**src/rtl/resize_wr_sched_if.sv**
```systemverilog
// Burst command channel between the write scheduler and the write master.
// The scheduler drives the command; the master accepts it and reports completion.
interface resize_wr_sched_if #(
    parameter int ADDR_W = 32
);
    logic              cmd_valid;
    logic              cmd_ready;
    logic [ADDR_W-1:0] cmd_addr;
    logic [7:0]        cmd_len;
    logic              cmd_done;

    modport master (
        output cmd_valid,
        output cmd_addr,
        output cmd_len,
        input  cmd_ready,
        input  cmd_done
    );

    modport slave (
        input  cmd_valid,
        input  cmd_addr,
        input  cmd_len,
        output cmd_ready,
        output cmd_done
    );
endinterface

```
**src/rtl/resize_wr_sched.sv**
```systemverilog
// Frame write-burst scheduler: splits each line into bursts of at most BURST_MAX beats.
// Optional overflow flag enabled by defining WR_SCHED_OVF_EN.
module resize_wr_sched #(
    parameter int ADDR_W    = 32,
    parameter int BURST_MAX = 16,
    parameter int CNT_W     = 10
) (
    input  logic              clk,
    input  logic              rst_n,
    input  logic              start,
    input  logic [ADDR_W-1:0] base_addr,
    input  logic [11:0]       line_beats,
    input  logic [ADDR_W-1:0] line_stride,
    input  logic [11:0]       num_lines,
    input  logic [CNT_W-1:0]  fifo_rd_count,
    input  logic              fifo_full,
    resize_wr_sched_if.master cmd,
    output logic              busy,
    output logic              frame_done,
    output logic              ovf
);

    typedef enum logic [2:0] {
        IDLE,
        WAIT_DATA,
        ISSUE,
        WAIT_DONE,
        UPDATE
    } state_t;

    localparam logic [11:0] LMAX  = 12'(BURST_MAX);
    localparam int          CMP_W = (CNT_W > 12) ? CNT_W : 12;

    state_t            r_state;
    state_t            w_state_nxt;

    logic [11:0]       r_beats;
    logic [11:0]       w_beats_nxt;
    logic [ADDR_W-1:0] r_stride;
    logic [ADDR_W-1:0] w_stride_nxt;
    logic [11:0]       r_lines;
    logic [11:0]       w_lines_nxt;

    logic [ADDR_W-1:0] r_line_start;
    logic [ADDR_W-1:0] w_line_start_nxt;
    logic [ADDR_W-1:0] r_addr;
    logic [ADDR_W-1:0] w_addr_nxt;
    logic [11:0]       r_rem;
    logic [11:0]       w_rem_nxt;
    logic [11:0]       r_line;
    logic [11:0]       w_line_nxt;

    logic              r_cmd_valid;
    logic              w_cmd_valid_nxt;
    logic [ADDR_W-1:0] r_cmd_addr;
    logic [ADDR_W-1:0] w_cmd_addr_nxt;
    logic [7:0]        r_cmd_len;
    logic [7:0]        w_cmd_len_nxt;
    logic              r_busy;
    logic              w_busy_nxt;
    logic              r_frame_done;
    logic              w_frame_done_nxt;

    logic [11:0]       w_len;
    logic [CMP_W-1:0]  w_cnt_x;
    logic [CMP_W-1:0]  w_len_x;
    logic              w_avail;
    logic              w_empty;
    logic [ADDR_W-1:0] w_step;
    logic [ADDR_W-1:0] w_addr_inc;
    logic [11:0]       w_rem_dec;
    logic [ADDR_W-1:0] w_next_line;
    logic              w_last_line;

    // Burst never spans past the end of the current line
    assign w_len       = (r_rem > LMAX) ? LMAX : r_rem;
    assign w_cnt_x     = CMP_W'(fifo_rd_count);
    assign w_len_x     = CMP_W'(w_len);
    assign w_avail     = (w_cnt_x >= w_len_x);
    assign w_empty     = (r_beats == 12'd0) || (r_lines == 12'd0);
    assign w_step      = ADDR_W'({w_len, 3'b000});
    assign w_addr_inc  = r_addr + w_step;
    assign w_rem_dec   = r_rem - w_len;
    assign w_next_line = r_line_start + r_stride;
    assign w_last_line = (r_line == (r_lines - 12'd1));

    always_ff @(posedge clk or negedge rst_n) begin
        if (!rst_n) begin
            r_state      <= IDLE;
            r_beats      <= '0;
            r_stride     <= '0;
            r_lines      <= '0;
            r_line_start <= '0;
            r_addr       <= '0;
            r_rem        <= '0;
            r_line       <= '0;
            r_cmd_valid  <= 1'b0;
            r_cmd_addr   <= '0;
            r_cmd_len    <= '0;
            r_busy       <= 1'b0;
            r_frame_done <= 1'b0;
        end else begin
            r_state      <= w_state_nxt;
            r_beats      <= w_beats_nxt;
            r_stride     <= w_stride_nxt;
            r_lines      <= w_lines_nxt;
            r_line_start <= w_line_start_nxt;
            r_addr       <= w_addr_nxt;
            r_rem        <= w_rem_nxt;
            r_line       <= w_line_nxt;
            r_cmd_valid  <= w_cmd_valid_nxt;
            r_cmd_addr   <= w_cmd_addr_nxt;
            r_cmd_len    <= w_cmd_len_nxt;
            r_busy       <= w_busy_nxt;
            r_frame_done <= w_frame_done_nxt;
        end
    end

    always_comb begin
        w_state_nxt      = r_state;
        w_beats_nxt      = r_beats;
        w_stride_nxt     = r_stride;
        w_lines_nxt      = r_lines;
        w_line_start_nxt = r_line_start;
        w_addr_nxt       = r_addr;
        w_rem_nxt        = r_rem;
        w_line_nxt       = r_line;
        w_cmd_valid_nxt  = 1'b0;
        w_cmd_addr_nxt   = r_cmd_addr;
        w_cmd_len_nxt    = r_cmd_len;
        w_busy_nxt       = r_busy;
        w_frame_done_nxt = 1'b0;

        unique case (r_state)
            IDLE: begin
                w_busy_nxt = 1'b0;
                if (start) begin
                    w_beats_nxt      = line_beats;
                    w_stride_nxt     = line_stride;
                    w_lines_nxt      = num_lines;
                    w_line_start_nxt = base_addr;
                    w_addr_nxt       = base_addr;
                    w_rem_nxt        = line_beats;
                    w_line_nxt       = 12'd0;
                    w_busy_nxt       = 1'b1;
                    w_state_nxt      = WAIT_DATA;
                end
            end
            WAIT_DATA: begin
                // An empty frame finishes without issuing anything
                if (w_empty) begin
                    w_busy_nxt       = 1'b0;
                    w_frame_done_nxt = 1'b1;
                    w_state_nxt      = IDLE;
                end else if (w_avail) begin
                    w_cmd_valid_nxt = 1'b1;
                    w_cmd_addr_nxt  = r_addr;
                    w_cmd_len_nxt   = 8'(w_len - 12'd1);
                    w_state_nxt     = ISSUE;
                end
            end
            ISSUE: begin
                w_cmd_valid_nxt = 1'b1;
                if (r_cmd_valid && cmd.cmd_ready) begin
                    w_cmd_valid_nxt = 1'b0;
                    w_state_nxt     = WAIT_DONE;
                end
            end
            WAIT_DONE: begin
                if (cmd.cmd_done) begin
                    w_state_nxt = UPDATE;
                end
            end
            UPDATE: begin
                w_addr_nxt  = w_addr_inc;
                w_rem_nxt   = w_rem_dec;
                w_state_nxt = WAIT_DATA;
                if (w_rem_dec == 12'd0) begin
                    if (w_last_line) begin
                        w_busy_nxt       = 1'b0;
                        w_frame_done_nxt = 1'b1;
                        w_state_nxt      = IDLE;
                    end else begin
                        w_line_nxt       = r_line + 12'd1;
                        w_line_start_nxt = w_next_line;
                        w_addr_nxt       = w_next_line;
                        w_rem_nxt        = r_beats;
                    end
                end
            end
            default: begin
                w_busy_nxt  = 1'b0;
                w_state_nxt = IDLE;
            end
        endcase
    end

    assign cmd.cmd_valid = r_cmd_valid;
    assign cmd.cmd_addr  = r_cmd_addr;
    assign cmd.cmd_len   = r_cmd_len;
    assign busy          = r_busy;
    assign frame_done    = r_frame_done;

`ifdef WR_SCHED_OVF_EN
    logic r_ovf;

    // Sticky until the next accepted frame start
    always_ff @(posedge clk or negedge rst_n) begin
        if (!rst_n) begin
            r_ovf <= 1'b0;
        end else if (r_state == IDLE && start) begin
            r_ovf <= 1'b0;
        end else if (fifo_full && r_busy) begin
            r_ovf <= 1'b1;
        end
    end

    assign ovf = r_ovf;
`else
    logic w_unused_full;

    assign w_unused_full = fifo_full;
    assign ovf           = 1'b0;
`endif

endmodule

```
**src/flat_wrapper.sv**
```systemverilog
// flat-port wrapper written by rule: the top's interface ports become plain ports
module resize_wr_sched_flat 
#(
    parameter int ADDR_W    = 32,
    parameter int BURST_MAX = 16,
    parameter int CNT_W     = 10
)
  (clk, rst_n, start, base_addr, line_beats, line_stride, num_lines, fifo_rd_count, fifo_full, busy, frame_done, ovf, cmd_cmd_valid, cmd_cmd_addr, cmd_cmd_len, cmd_cmd_ready, cmd_cmd_done);
  resize_wr_sched_if #(.ADDR_W(ADDR_W)) cmd_i ();
  input  logic clk;
  input  logic rst_n;
  input  logic start;
  input  logic [ADDR_W-1:0] base_addr;
  input  logic [11:0] line_beats;
  input  logic [ADDR_W-1:0] line_stride;
  input  logic [11:0] num_lines;
  input  logic [CNT_W-1:0] fifo_rd_count;
  input  logic fifo_full;
  output logic busy;
  output logic frame_done;
  output logic ovf;
  output wire logic [$bits(cmd_i.cmd_valid)-1:0] cmd_cmd_valid;
  output wire logic [$bits(cmd_i.cmd_addr)-1:0] cmd_cmd_addr;
  output wire logic [$bits(cmd_i.cmd_len)-1:0] cmd_cmd_len;
  input wire logic [$bits(cmd_i.cmd_ready)-1:0] cmd_cmd_ready;
  input wire logic [$bits(cmd_i.cmd_done)-1:0] cmd_cmd_done;
  assign cmd_cmd_valid = cmd_i.cmd_valid;
  assign cmd_cmd_addr = cmd_i.cmd_addr;
  assign cmd_cmd_len = cmd_i.cmd_len;
  assign cmd_i.cmd_ready = cmd_cmd_ready;
  assign cmd_i.cmd_done = cmd_cmd_done;
  resize_wr_sched #(.ADDR_W(ADDR_W), .BURST_MAX(BURST_MAX), .CNT_W(CNT_W)) u_core (.clk(clk), .rst_n(rst_n), .start(start), .base_addr(base_addr), .line_beats(line_beats), .line_stride(line_stride), .num_lines(num_lines), .fifo_rd_count(fifo_rd_count), .fifo_full(fifo_full), .cmd(cmd_i), .busy(busy), .frame_done(frame_done), .ovf(ovf));
endmodule
```
**config.mk**
```make
export PLATFORM = ihp-sg13g2
export DESIGN_NAME = resize_wr_sched_flat
export DESIGN_NICKNAME = d
export VERILOG_FILES = /design/src/rtl/resize_wr_sched_if.sv /design/src/rtl/resize_wr_sched.sv /design/src/flat_wrapper.sv
export SDC_FILE = /design/constraint.sdc
export NUM_CORES = 1
export LEC_CHECK = 0
export BUFFER_PORTS_ARGS = -buffer_cell sg13g2_buf_4
export CORE_MARGIN = 25
export CORE_UTILIZATION = 45
export CTS_CLUSTER_SIZE = 7
export DETAILED_ROUTE_END_ITERATION = 12
export GPL_ROUTABILITY_DRIVEN = 0
export MAX_ROUTING_LAYER = Metal4
export PLACE_DENSITY = 0.65
export SYNTH_ARGS = -nofsm -noshare
export SYNTH_HDL_FRONTEND = slang
export SYNTH_SLANG_ARGS = --single-unit
```
**constraint.sdc**
```tcl
create_clock -name clk -period 2.61 [get_ports clk]
set_clock_uncertainty 0.2 [all_clocks]
set_input_delay 0.1305 -clock clk [delete_from_list [all_inputs] [get_ports clk]]
set_output_delay 0.1305 -clock clk [all_outputs]
set_load 0.02 [all_outputs]
```
* After elaboration in Yosys (flattened, before gate mapping)
Cells that the tools add are included.
** Word-level totals
- Input bits :: 104
- Register bits :: 190
- Output and inout port bits :: 44
- Logic and storage cells :: 87
** Operators by class
- Mux-type cells :: 37
- Bitwise operators :: 2
- Add/sub/neg operators :: 6
- $lt $le $gt $ge :: 2
- Reductions and logical operators :: 14
- Eq/ne operators :: 13
** Operator list (count)
- 32-bit 2-to-1 mux :: 5
- 32-bit one-hot mux with 2 select lines :: 2
- 12-bit 2-to-1 mux :: 7
- 12-bit one-hot mux with 2 select lines :: 2
- 12-bit logical NOT :: 3
- 32-bit by 15-bit adder with 32-bit output :: 1
- 32-bit adder :: 1
- 3-bit 2-to-1 mux :: 6
- 3-bit one-hot mux with 5 select lines :: 1
- 12-bit by 1-bit adder with 12-bit output (second input constant) :: 1
- 12-bit equality test :: 1
- 10-bit by 12-bit greater-or-equal comparator with 1-bit output :: 1
- 12-bit by 5-bit greater-than comparator with 1-bit output (second input constant) :: 1
- 4-bit AND reduction :: 3
- 12-bit by 1-bit subtractor with 12-bit output (second input constant) :: 1
- 12-bit subtractor :: 1
- 1-bit 2-to-1 mux :: 11
- 2-bit by 1-bit != test with 1-bit output (second input constant) :: 4
- 8-bit by 1-bit subtractor with 8-bit output (second input constant) :: 1
- 3-bit by 2-bit equality test with 1-bit output (second input constant) :: 2
- 2-bit != test (second input constant) :: 3
- 1-bit one-hot mux with 2 select lines :: 2
- 1-bit one-hot mux with 4 select lines :: 1
- 2-bit AND reduction :: 2
- other kinds (10) :: 11

* Depth between registers and ports, before layout
Gate-level depths: netlist of the first run.
- Depth after elaboration :: 6
- Depth in mapped cells :: 15
- Mapped depth without buffers :: 11

* Worst setup path before layout of the first run
No wires, ideal clock.
- Path type :: register to register
- Start :: register u_core.r_stride[0]
- End :: register u_core.r_addr[29]
- Buffers on the path :: 3
- Cell stages (with the launch flop) :: 15
- Library setup time :: 124 ps
- Clock period less this slack :: 2074 ps
- Setup slack :: 536 ps
- Arrival :: 1750 ps
- Cell sequence :: dfrbpq_1 buf_4 nand3_1 a221oi_1 a21o_1 buf_2 a22oi_1 nand3_1 buf_8 a21o_1 a221oi_1 nor3_1 or2_1 mux2_1 a21oi_1
** Between the ends
- Cells in the longest elaborated chain, start to end :: 4
** Ends and longest elaborated chain
- start: declaration :: RTL line resize_wr_sched.sv:39 : logic [ADDR_W-1:0] r_stride;
- start signal: assignment :: RTL line resize_wr_sched.sv:105 : r_stride <= w_stride_nxt;
- 32-bit adder :: RTL line resize_wr_sched.sv:84 : assign w_next_line = r_line_start + r_stride;
- 32-bit 2-to-1 mux :: RTL line resize_wr_sched.sv:179 : if (w_last_line) begin
- 32-bit 2-to-1 mux :: RTL line resize_wr_sched.sv:178 : if (w_rem_dec == 12'd0) begin
- 32-bit one-hot mux with 2 select lines :: RTL line resize_wr_sched.sv:134 : unique case (r_state)
- end signal: assignment :: RTL line resize_wr_sched.sv:108 : r_addr <= w_addr_nxt;
- end: declaration :: RTL line resize_wr_sched.sv:46 : logic [ADDR_W-1:0] r_addr;
No other way between the ends.
A chain may end at the register's enable or synchronous reset.

* Final worst setup path of the first run
- Start :: register u_core.r_rem[9]
- End :: register u_core.r_state[0]
** Between the ends
- Cells in the longest elaborated chain, start to end :: 6
- Elaborated cells between the ends (all ways) :: 9
- Those cells by class :: add/sub (1); order compare (2); eq/ne (1); mux (3); reduce/logical (2)
** Ends and longest elaborated chain
- start: declaration :: RTL line resize_wr_sched.sv:48 : logic [11:0] r_rem;
- start signal: assignment :: RTL line resize_wr_sched.sv:109 : r_rem <= w_rem_nxt;
- 12-bit by 5-bit greater-than comparator with 1-bit output :: RTL line resize_wr_sched.sv:76 : assign w_len = (r_rem > LMAX) ? LMAX : r_rem;
- 12-bit 2-to-1 mux :: RTL line resize_wr_sched.sv:76
- 12-bit subtractor :: RTL line resize_wr_sched.sv:83 : assign w_rem_dec = r_rem - w_len;
- 12-bit logical NOT :: RTL line resize_wr_sched.sv:178
- 3-bit 2-to-1 mux :: RTL line resize_wr_sched.sv:178
- 3-bit one-hot mux with 5 select lines :: RTL line resize_wr_sched.sv:134
- end signal: assignment :: RTL line resize_wr_sched.sv:103 : r_state <= w_state_nxt;
- end: declaration :: RTL line resize_wr_sched.sv:34 : state_t r_state;
Several ways; a longest one is shown, not always the timed one.

==> results.json, run 1 <==
{
  "drive_above_1_share_pct": 14.1,
  "vias": 10524,
  "yosysSeqAreaShare_pct": 44.2,
  "synth_area_leader_cell": "dfrbpq_1",
  "die_area_um2": 70000,
  "path_clk_slew_ns": 0.03,
  "finalMaxSlewViolations": 0,
  "synth_cell_type_count": 34,
  "n_tap_cell": 0,
  "port_buffers": 145,
  "antenna_found_initial": 0,
  "drc_errors": 0,
  "grt_pass1_wl_mm": 74.3,
  "synth.top_cell.area_share_pct": 44.2,
  "relSlewSlack_pct": 80.3,
  "finalSetupViolations": 0,
  "htree_levels": 5,
  "synthCells": 1323,
  "nNetsFinal": 1747,
  "outcome": "finished with violations",
  "diodes": 0,
  "core_um2": 45200,
  "rsz0062_at_grt": "yes",
  "synth_warnings": 1,
  "boundaryPins": 148,
  "p_comb_share_pct": 35.9,
  "postRouteAntennaNets": 0,
  "fmax_mhz": 413,
  "switching_share_pct": 31.6,
  "grt_pass1_vias": 10960,
  "synth.area.top_cells": "dfrbpq_1, mux2_1, a21oi_1, o21ai_1, nor2_1",
  "root_buffer": "buf_8",
  "crit_path_top_delay_cell": "dlygate4sd3_1",
  "final_util_pct": 57.7,
  "violations": "max-fanout violations",
  "synth_ff_type": "dfrbpq_1",
  "syn_area_per_cell_um2": 15.7,
  "drv_fanout": 1,
  "cp_max_fo": 5,
  "rows": 56,
  "max_stage_delay_ns": 0.44,
  "fin_crit_sh_pct": 92.8,
  "maxCapViolCount": 0,
  "grt_max_degree": 17,
  "clk_latency_ns": 0.38,
  "period_needed_ns": 2.42,
  "power_leakage_nw": 1390,
  "grt_use_total_pct": 12.5,
  "cts_made_buffers": 49,
  "ys_ff_latch": 187,
  "first_pass_iters": 4,
  "yosys-top-cells-count": "dfrbpq_1, nor2_1, a21oi_1, o21ai_1, nand2_1",
  "drt_iter0_drc": 732,
  "setup_tns_ns": 0,
  "wirelength_mm": 47.9,
  "endpoint_kind": "flop",
  "ir_worst_vdd_uv": 9640,
  "synth_most_common_cell": "dfrbpq_1",
  "clkPwrFrac_pct": 19.0,
  "start_kind": "flop",
  "dp_hpwl_mm": 37.3,
  "die_h_um": 265,
  "powerDensity_nw_per_um2": 557,
  "holdWs_ns": 0.0332,
  "worst_pin_slew_ns": 0.495,
  "syn_nets": 1427,
  "syn_area_um2": 20700,
  "required_ns": 2.65,
  "nFillCells": 2404,
  "syn_to_final_growth_pct": 26.0,
  "cp.arrival_ns": 2.46,
  "clock_sinks": 187,
  "worstPathCellList": "nor4_2, buf_1, nand2_1, nor3_1, a21oi_2, nor2_1, o21ai_1, a221oi_1, nor3_1, nor4_2, dlygate4sd3_1, a22oi_1, o21ai_1",
  "wl_per_cell_um": 29.1,
  "p_int_mw": 9.95,
  "cts_tree": "built",
  "die-width_um": 265,
  "p_switching_mw": 4.59,
  "hold_viol": 0,
  "seqPwrFrac_pct": 45.2,
  "viasPerCell": 6.39,
  "start_util_pct": 45.8,
  "grt.overflow.total": 0,
  "cts_buffer_depth": 3,
  "hold_class": "primary input to flop",
  "worstSetupPathType": "flop to flop"
}
-- registers in the layout, summed over array words and instances (netlist names) --
signal / flops
u_core.cmd.cmd_len: 5
u_core.cmd.cmd_addr: 32
u_core.r_rem: 12
u_core.r_lines: 12
u_core.cmd.cmd_valid: 1
u_core.r_line_start: 32
u_core.r_line: 12
u_core.r_stride: 32
u_core.frame_done: 1
u_core.busy: 1
u_core.r_addr: 32
u_core.r_beats: 12
u_core.r_state: 3
-- cells by family (layout without fill, tap and decap cells) --
group / Yosys count / after routing / share of synthesized area (%)
compound gates: 306 / 306 / 15.0
xor+xnor: 79 / 79 / 5.54
buf+inv: 172 / 495 / 6.28
flops: 187 / 187 / 44.2
mux: 85 / 85 / 7.45
other cells: 1 / 1 / 0.0350
simple gates: 493 / 493 / 21.4
-- per-stage QoR --
step / worst slack [ns] / area [um2] / power (mW) / std cells
after floorplan: 0.536 / 20700 / 10.1 / 1323
after global placement: 0.160 / 22900 / 11.5 / 1489
after detailed placement: 0.108 / 22900 / 11.6 / 1489
after CTS: 0.101 / 26000 / 14.5 / 1639
after global routing: -0.0109 / 26100 / 15.4 / 1646
final: 0.188 / 26100 / 14.5 / 1646
-- power groups by stage --
stage                     logic [mW]  clock network (mW)  registers, mW
after floorplan                 3.88                   0           6.22
after global placement          4.97                   0           6.56
after detailed placement        5.05                   0           6.59
after CTS                       5.18                2.78           6.57
after global routing            5.76                2.92           6.72
final                           5.22                2.76           6.57
-- cells in the final DEF, fill, tap and decap left out, drive strengths merged, types with 46 or more instances in the layout --
cell           n
a21oi        109
buf          335
dfrbpq       187
dlygate4sd3   96
inv           64
mux2          85
nand2        104
nand3         49
nor2         112
nor3          65
o21ai        107
xnor2         46
-- layout make-up --
cell class / instances / area, um2 / area share, %
clock buffer: 49 / 1500 / 5.76
clock inverter: 5 / 27.2 / 0.104
multi-input combinational: 963 / 10200 / 39.3
timing repair buffer: 382 / 4820 / 18.5
sequential: 187 / 9160 / 35.1
tie: 1 / 7.26 / 0.0278
inverter: 59 / 321 / 1.23
-- worst paths after layout --
| path | startpoint | end | slack, ns | cells after the start |
|---|---|---|---|---|
| worst max-delay path | u_core.r_rem[9] | u_core.r_state[0] | 0.19 | 13 |
| worst min-delay path | start | u_core.r_state[0] | 0.03 | 6 |
| worst max register to register | u_core.r_rem[9] | u_core.r_state[0] | 0.19 | 13 |
| worst min register to register | u_core.r_addr[0] | u_core.r_addr[0] | 0.11 | 2 |
| max in group asynchronous | rst_n | u_core.r_state[0] | 1.25 | 6 |
| min in group asynchronous | rst_n | u_core.r_stride[1] | 0.13 | 2 |
-- critical path: cells and delay by family, from the launching register on --
kind | cells | cell delay (ns)
simple gates | 6 | 0.76
compound gates | 5 | 0.53
buf+inv | 2 | 0.57
flops | 1 | 0.23
-- per-layer routing --
| layer | wire length (um) | GRT usage, % | vias to the layer above |
|---|---|---|---|
| Metal5 | 0 | - | - |
| Metal4 | 1470 | 0.0747 | 0 |
| Metal3 | 22100 | 15.0 | 235 |
| Metal2 | 24400 | 21.8 | 4879 |
| Metal1 | - | - | 5410 |
-- what timing repair did --
action                                 CTS  global route
hold buffers                            96             0
gates resized for setup                  0             4
setup endpoints to repair                0            31
setup buffers                            0             7
endpoints found under the hold margin  153             0
(Power assumes the default switching activity.)
==> inputs of run 2 (changes only) <==
--- a/config.mk
+++ b/config.mk
@@ -6,13 +6,13 @@
 export NUM_CORES = 1
 export LEC_CHECK = 0
 export BUFFER_PORTS_ARGS = -buffer_cell sg13g2_buf_4
-export CORE_MARGIN = 25
+export CORE_MARGIN = 35
 export CORE_UTILIZATION = 45
 export CTS_CLUSTER_SIZE = 7
 export DETAILED_ROUTE_END_ITERATION = 12
 export GPL_ROUTABILITY_DRIVEN = 0
 export MAX_ROUTING_LAYER = Metal4
-export PLACE_DENSITY = 0.65
+export PLACE_DENSITY = 0.64
 export SYNTH_ARGS = -nofsm -noshare
 export SYNTH_HDL_FRONTEND = slang
 export SYNTH_SLANG_ARGS = --single-unit
==> run 2 against run 1 <==
The flow still finishes with violations (max-fanout violations). Final cell count down 0.43%. Maximum frequency decreased by 0.50%. First-iteration DRC count fell by 34%. Combinational power is essentially flat. Routed wire length rose by 2.8%. Die area is 16% higher. Via count down 1.1%. Sequential share of layout area up 0.059 points. Critical path type unchanged. Critical endpoint is now u_core.r_line_start[31]. Largest power group unchanged.
==> results.json, run 2 (synthesis gave the netlist of run 1 again) <==
{
  "cts_buffer_depth": 3,
  "die_area_um2": 80900,
  "drc_errors": 0,
  "outcome": "finished with violations",
  "cts_tree": "built",
  "root_buffer": "buf_8",
  "worst_pin_slew_ns": 0.353,
  "finalSetupViolations": 0,
  "diodes": 0,
  "drt_iter0_drc": 481,
  "first_pass_iters": 5,
  "cp_max_fo": 7,
  "fmax_mhz": 411,
  "dp_hpwl_mm": 38.9,
  "hold_class": "primary input to flop",
  "rsz0062_at_grt": "no",
  "start_util_pct": 45.7,
  "nFillCells": 2403,
  "die-width_um": 285,
  "ir_worst_vdd_uv": 7630,
  "die_h_um": 285,
  "core_um2": 45300,
  "fin_crit_sh_pct": 93.3,
  "grt.overflow.total": 0,
  "required_ns": 2.63,
  "grt_max_degree": 17,
  "postLayoutCellArea_um2": 26000,
  "grt_pass1_vias": 10706,
  "hold_viol": 0,
  "endpoint_kind": "flop",
  "placed_area_um2": 22900,
  "cts_made_buffers": 49,
  "worstSetupPathType": "flop to flop",
  "boundaryPins": 148,
  "port_buffers": 145,
  "drv_fanout": 1,
  "clock_sinks": 187,
  "viasPerCell": 6.35,
  "nNetsFinal": 1740,
  "maxCapViolCount": 0,
  "rows": 56,
  "finalMaxSlewViolations": 0,
  "violations": "max-fanout violations",
  "n_tap_cell": 0,
  "cp.arrival_ns": 2.45,
  "start_kind": "flop",
  "vias": 10410,
  "path_clk_slew_ns": 0.03,
  "holdWs_ns": 0.0997,
  "clk_latency_ns": 0.38,
  "grt_pass1_wl_mm": 74.1,
  "htree_levels": 5,
  "syn_to_final_growth_pct": 25.8,
  "final_common_cell": "dfrbpq_1",
  "grt_use_total_pct": 10.8,
  "antenna_found_initial": 0,
  "postRouteAntennaNets": 0,
  "drive_above_1_share_pct": 14.1,
  "period_needed_ns": 2.43,
  "setup_tns_ns": 0,
  "relSlewSlack_pct": 85.9,
  "rrSetupSlack_ns": 0.18,
  "wl_per_cell_um": 30.1,
  "mostFrequentLayoutCells": "dfrbpq_1, buf_4, nor2_1, buf_1",
  "power_leakage_nw": 1400,
  "powerDensity_nw_per_um2": 558,
  "wirelength_mm": 49.3
}
==> run 2: through the flow <==
step / std cells / worst slack (ns) / utilization [%] / total power, mW
floorplan: 1323 / 0.536 / - / 10.1
global placement: 1487 / 0.182 / 50.6 / 11.6
detailed placement: 1487 / 0.146 / 50.6 / 11.6
CTS: 1637 / 0.141 / 57.4 / 14.5
global route: 1639 / 0.000623 / 57.5 / 15.3
finish: 1639 / 0.175 / 57.5 / 14.5
==> run 2: repair_timing <==
item	in CTS	in global routing
hold buffers	96	0
resized for setup	0	0
setup buffers	0	2
hold endpoints to repair	149	0
endpoints found under the setup margin	0	3
==> run 2: final timing paths <==
kind | cells after the start | endpoint | start
max | 12 | u_core.r_line_start[31] | u_core.r_lines[1]
min | 4 | u_core.r_lines[11] | num_lines[11]
max reg2reg | 12 | u_core.r_line_start[31] | u_core.r_lines[1]
min reg2reg | 2 | u_core.busy | u_core.busy
max in group asynchronous | 5 | u_core.cmd.cmd_addr[18] | rst_n
min in group asynchronous | 3 | u_core.r_addr[6] | rst_n
==> run 2: cell type report <==
class | count | area (um2) | share of cell area [%]
tie cells | 1 | 7.26 | 0.0279
repair buffers | 375 | 4780 | 18.4
clock inverters | 5 | 27.2 | 0.105
flip-flops and latches | 187 | 9160 | 35.2
multi-input cells | 963 | 10200 | 39.3
clock buffers | 49 | 1500 | 5.78
inverters | 59 | 321 | 1.23
==> run 2: power breakdown <==
part,internal [mW],total (mW),switching (mW)
Combinational,2.47,5.21,2.74
Sequential,5.65,6.57,0.921
Clock,1.83,2.75,0.926
==> run 2: worst max-delay path, stage by stage, from the launching register on <==
cell and delay [ns]:
dfrbpq_1 0.23, nor4_2 0.24, xnor2_1 0.14, nand3b_1 0.10, a221oi_1 0.23, nand4_1 0.19
o21ai_1 0.15, buf_2 0.13, buf_2 0.13, buf_1 0.20, or4_1 0.15, a21oi_1 0.04
nor4_1 0.16
==> run 2: metal layers <==
layer | track usage (%) | wire length, um | up-vias
Metal1 | - | - | 5397
Metal2 | 19.2 | 25700 | 4768
Metal3 | 12.5 | 22100 | 245
Metal4 | 0.220 | 1520 | 0
Metal5 | - | 0 | -
==> inputs of run 3 (changes only) <==
--- a/config.mk
+++ b/config.mk
@@ -6,7 +6,7 @@
 export NUM_CORES = 1
 export LEC_CHECK = 0
 export BUFFER_PORTS_ARGS = -buffer_cell sg13g2_buf_4
-export CORE_MARGIN = 35
+export CORE_MARGIN = 20
 export CORE_UTILIZATION = 45
 export CTS_CLUSTER_SIZE = 7
 export DETAILED_ROUTE_END_ITERATION = 12
==> run 3 against run 2 <==
The flow still finishes with violations (max-fanout violations). Combinational power is 1% higher. Flip-flop and latch count stayed put. Non-clock buffer count is 10 higher. Utilization is 0.16 points higher. Routed wire length is 4.6% lower. Clock power hardly changed. Sequential power hardly changed. Maximum frequency is 0.54% lower. Setup slack worse by 0.013 ns. Final cell count is 0.61% higher. Hold slack worse by 0.0048 ns. Critical path type unchanged. Largest power group unchanged.
==> results.json, run 3 (synthesis gave the netlist of run 1 again) <==
{
  "outcome": "finished with violations",
  "violations": "max-fanout violations",
  "wl_per_cell_um": 28.5,
  "wirelength_mm": 47.0,
  "rows": 56,
  "start_util_pct": 45.7,
  "cts_tree": "built",
  "nNetsFinal": 1750,
  "finalNonFillerCells": 1649,
  "final_util_pct": 57.6,
  "dp_hpwl_mm": 36.3,
  "postLayoutCellArea_um2": 26100,
  "grt_max_degree": 17,
  "grt.overflow.total": 0,
  "holdWs_ns": 0.0949,
  "switching_share_pct": 31.5,
  "drive_above_1_share_pct": 13.9,
  "p_total_mw": 14.6,
  "worstSetupPathType": "flop to flop",
  "drc_errors": 0,
  "port_buffers": 145,
  "powerDensity_nw_per_um2": 558,
  "worst-path-stages": 13,
  "crit_family": "simple AND/OR/NAND/NOR gates",
  "finalSetupViolations": 0,
  "worstPathCellList": "nor4_2, xnor2_1, nand3b_1, a221oi_1, nand4_1, o21ai_1, buf_2, buf_1, or4_1, nand3_1, nor4_2, a221oi_1, nor2_1",
  "path_clk_slew_ns": 0.03,
  "cts_resized": 0,
  "holdPathStages": 4,
  "clkPwrFrac_pct": 18.8,
  "grt_use_total_pct": 13.1,
  "fin_crit_sh_pct": 93.8,
  "max_stage_delay_ns": 0.25,
  "drv_fanout": 1,
  "critPathBufInv": 2,
  "finalMaxSlewViolations": 0,
  "n_tap_cell": 0,
  "vias": 10490,
  "endpoint_kind": "flop",
  "diodes": 0,
  "mostFrequentLayoutCells": "dfrbpq_1, buf_4, buf_1",
  "die-width_um": 255,
  "cp_max_fo": 7,
  "clk_latency_ns": 0.38,
  "first_pass_iters": 7,
  "placed_area_um2": 22900,
  "period_needed_ns": 2.45,
  "p_int_mw": 9.98,
  "p_switching_mw": 4.59,
  "ir_worst_vdd_uv": 12100,
  "antenna_found_initial": 0,
  "relSlewSlack_pct": 87.1,
  "drt_iter0_drc": 616,
  "root_buffer": "buf_8",
  "core_um2": 45300,
  "required_ns": 2.65,
  "seqPwrFrac_pct": 45.0,
  "grt_pass1_wl_mm": 72.3,
  "die_h_um": 255,
  "setup_tns_ns": 0,
  "rr_worst_depth": 13,
  "postRouteAntennaNets": 0,
  "crit_path_top_delay_cell": "a221oi_1",
  "maxCapViolCount": 0,
  "rsz0062_at_grt": "no",
  "grt_pass1_vias": 10781,
  "start_kind": "flop",
  "worst_pin_slew_ns": 0.322,
  "hold_class": "primary input to flop",
  "cts_made_buffers": 49,
  "htree_levels": 5,
  "fmax_mhz": 409,
  "timing.final.ws_setup_ns": 0.162,
  "syn_to_final_growth_pct": 26.1,
  "pre_cts_ws_ns": 0.169,
  "final_common_cell": "dfrbpq_1",
  "p_comb_share_pct": 36.2,
  "power_leakage_nw": 1390,
  "cp.arrival_ns": 2.49,
  "placed_cells_incl_taps": 1490,
  "die_area_um2": 64800,
  "viasPerCell": 6.36,
  "cts_buffer_depth": 3,
  "hold_viol": 0,
  "boundaryPins": 148,
  "clock_sinks": 187
}
## run 3: changes by cell type in the layout (fill, tap and decap cells not counted)
cell | before | now
buf_8 | 38 | 36
dlygate4sd3_1 | 96 | 100
buf_2 | 15 | 16
buf_4 | 149 | 148
buf_1 | 110 | 118
## run 3: area by class of cell
| class | count | area, um2 |
|---|---|---|
| clock inverters | 5 | 27.2 |
| multi-input cells | 963 | 10200 |
| clock buffers | 49 | 1500 |
| fillers | 2422 | 19200 |
| inverters | 59 | 321 |
| repair buffers | 385 | 4850 |
| flip-flops and latches | 187 | 9160 |
| tie cells | 1 | 7.26 |
## run 3: worst register-to-register path: cells and delay by family, from the launching register on
family,cells,stage delay (ns)
compound gates,3,0.49
flops,1,0.22
xor+xnor,1,0.14
buf+inv,2,0.30
simple gates,7,0.97
## run 3: power groups by stage
| stage | registers (mW) | logic [mW] | clock network (mW) |
|---|---|---|---|
| 4_1_cts | 6.56 | 5.24 | 2.77 |
| 3_3_place_gp | 6.57 | 4.98 | 0 |
| 5_1_grt | 6.70 | 5.77 | 2.89 |
| 2_1_floorplan | 6.22 | 3.88 | 0 |
| 3_5_place_dp | 6.59 | 5.07 | 0 |
| 6_report | 6.55 | 5.27 | 2.74 |
## run 3: worst paths after layout
path	start	endpoint	slack (ns)
max in group asynchronous	rst_n	u_core.r_line_start[21]	1.26
min	line_stride[25]	u_core.r_stride[25]	0.09
max	u_core.r_lines[0]	u_core.r_addr[30]	0.16
min in group asynchronous	rst_n	u_core.r_beats[3]	0.29
min reg2reg	u_core.r_addr[2]	u_core.r_addr[2]	0.12
max reg2reg	u_core.r_lines[0]	u_core.r_addr[30]	0.16
## run 3: repair_timing
action	4_1_cts	5_1_grt
setup buffers	0	5
hold buffers	100	0
setup endpoints to repair	0	17
endpoints found under the hold margin	144	0
## run 3: routing by layer
layer | share of wire, % | routed length [um] | track usage, % | vias to the layer above
Metal5 | 0 | 0 | - | -
Metal2 | 52 | 24300 | 23.8 | 4811
Metal4 | 3.6 | 1710 | 0.0602 | 0
Metal3 | 45 | 21000 | 15.0 | 273
Metal1 | - | - | - | 5406
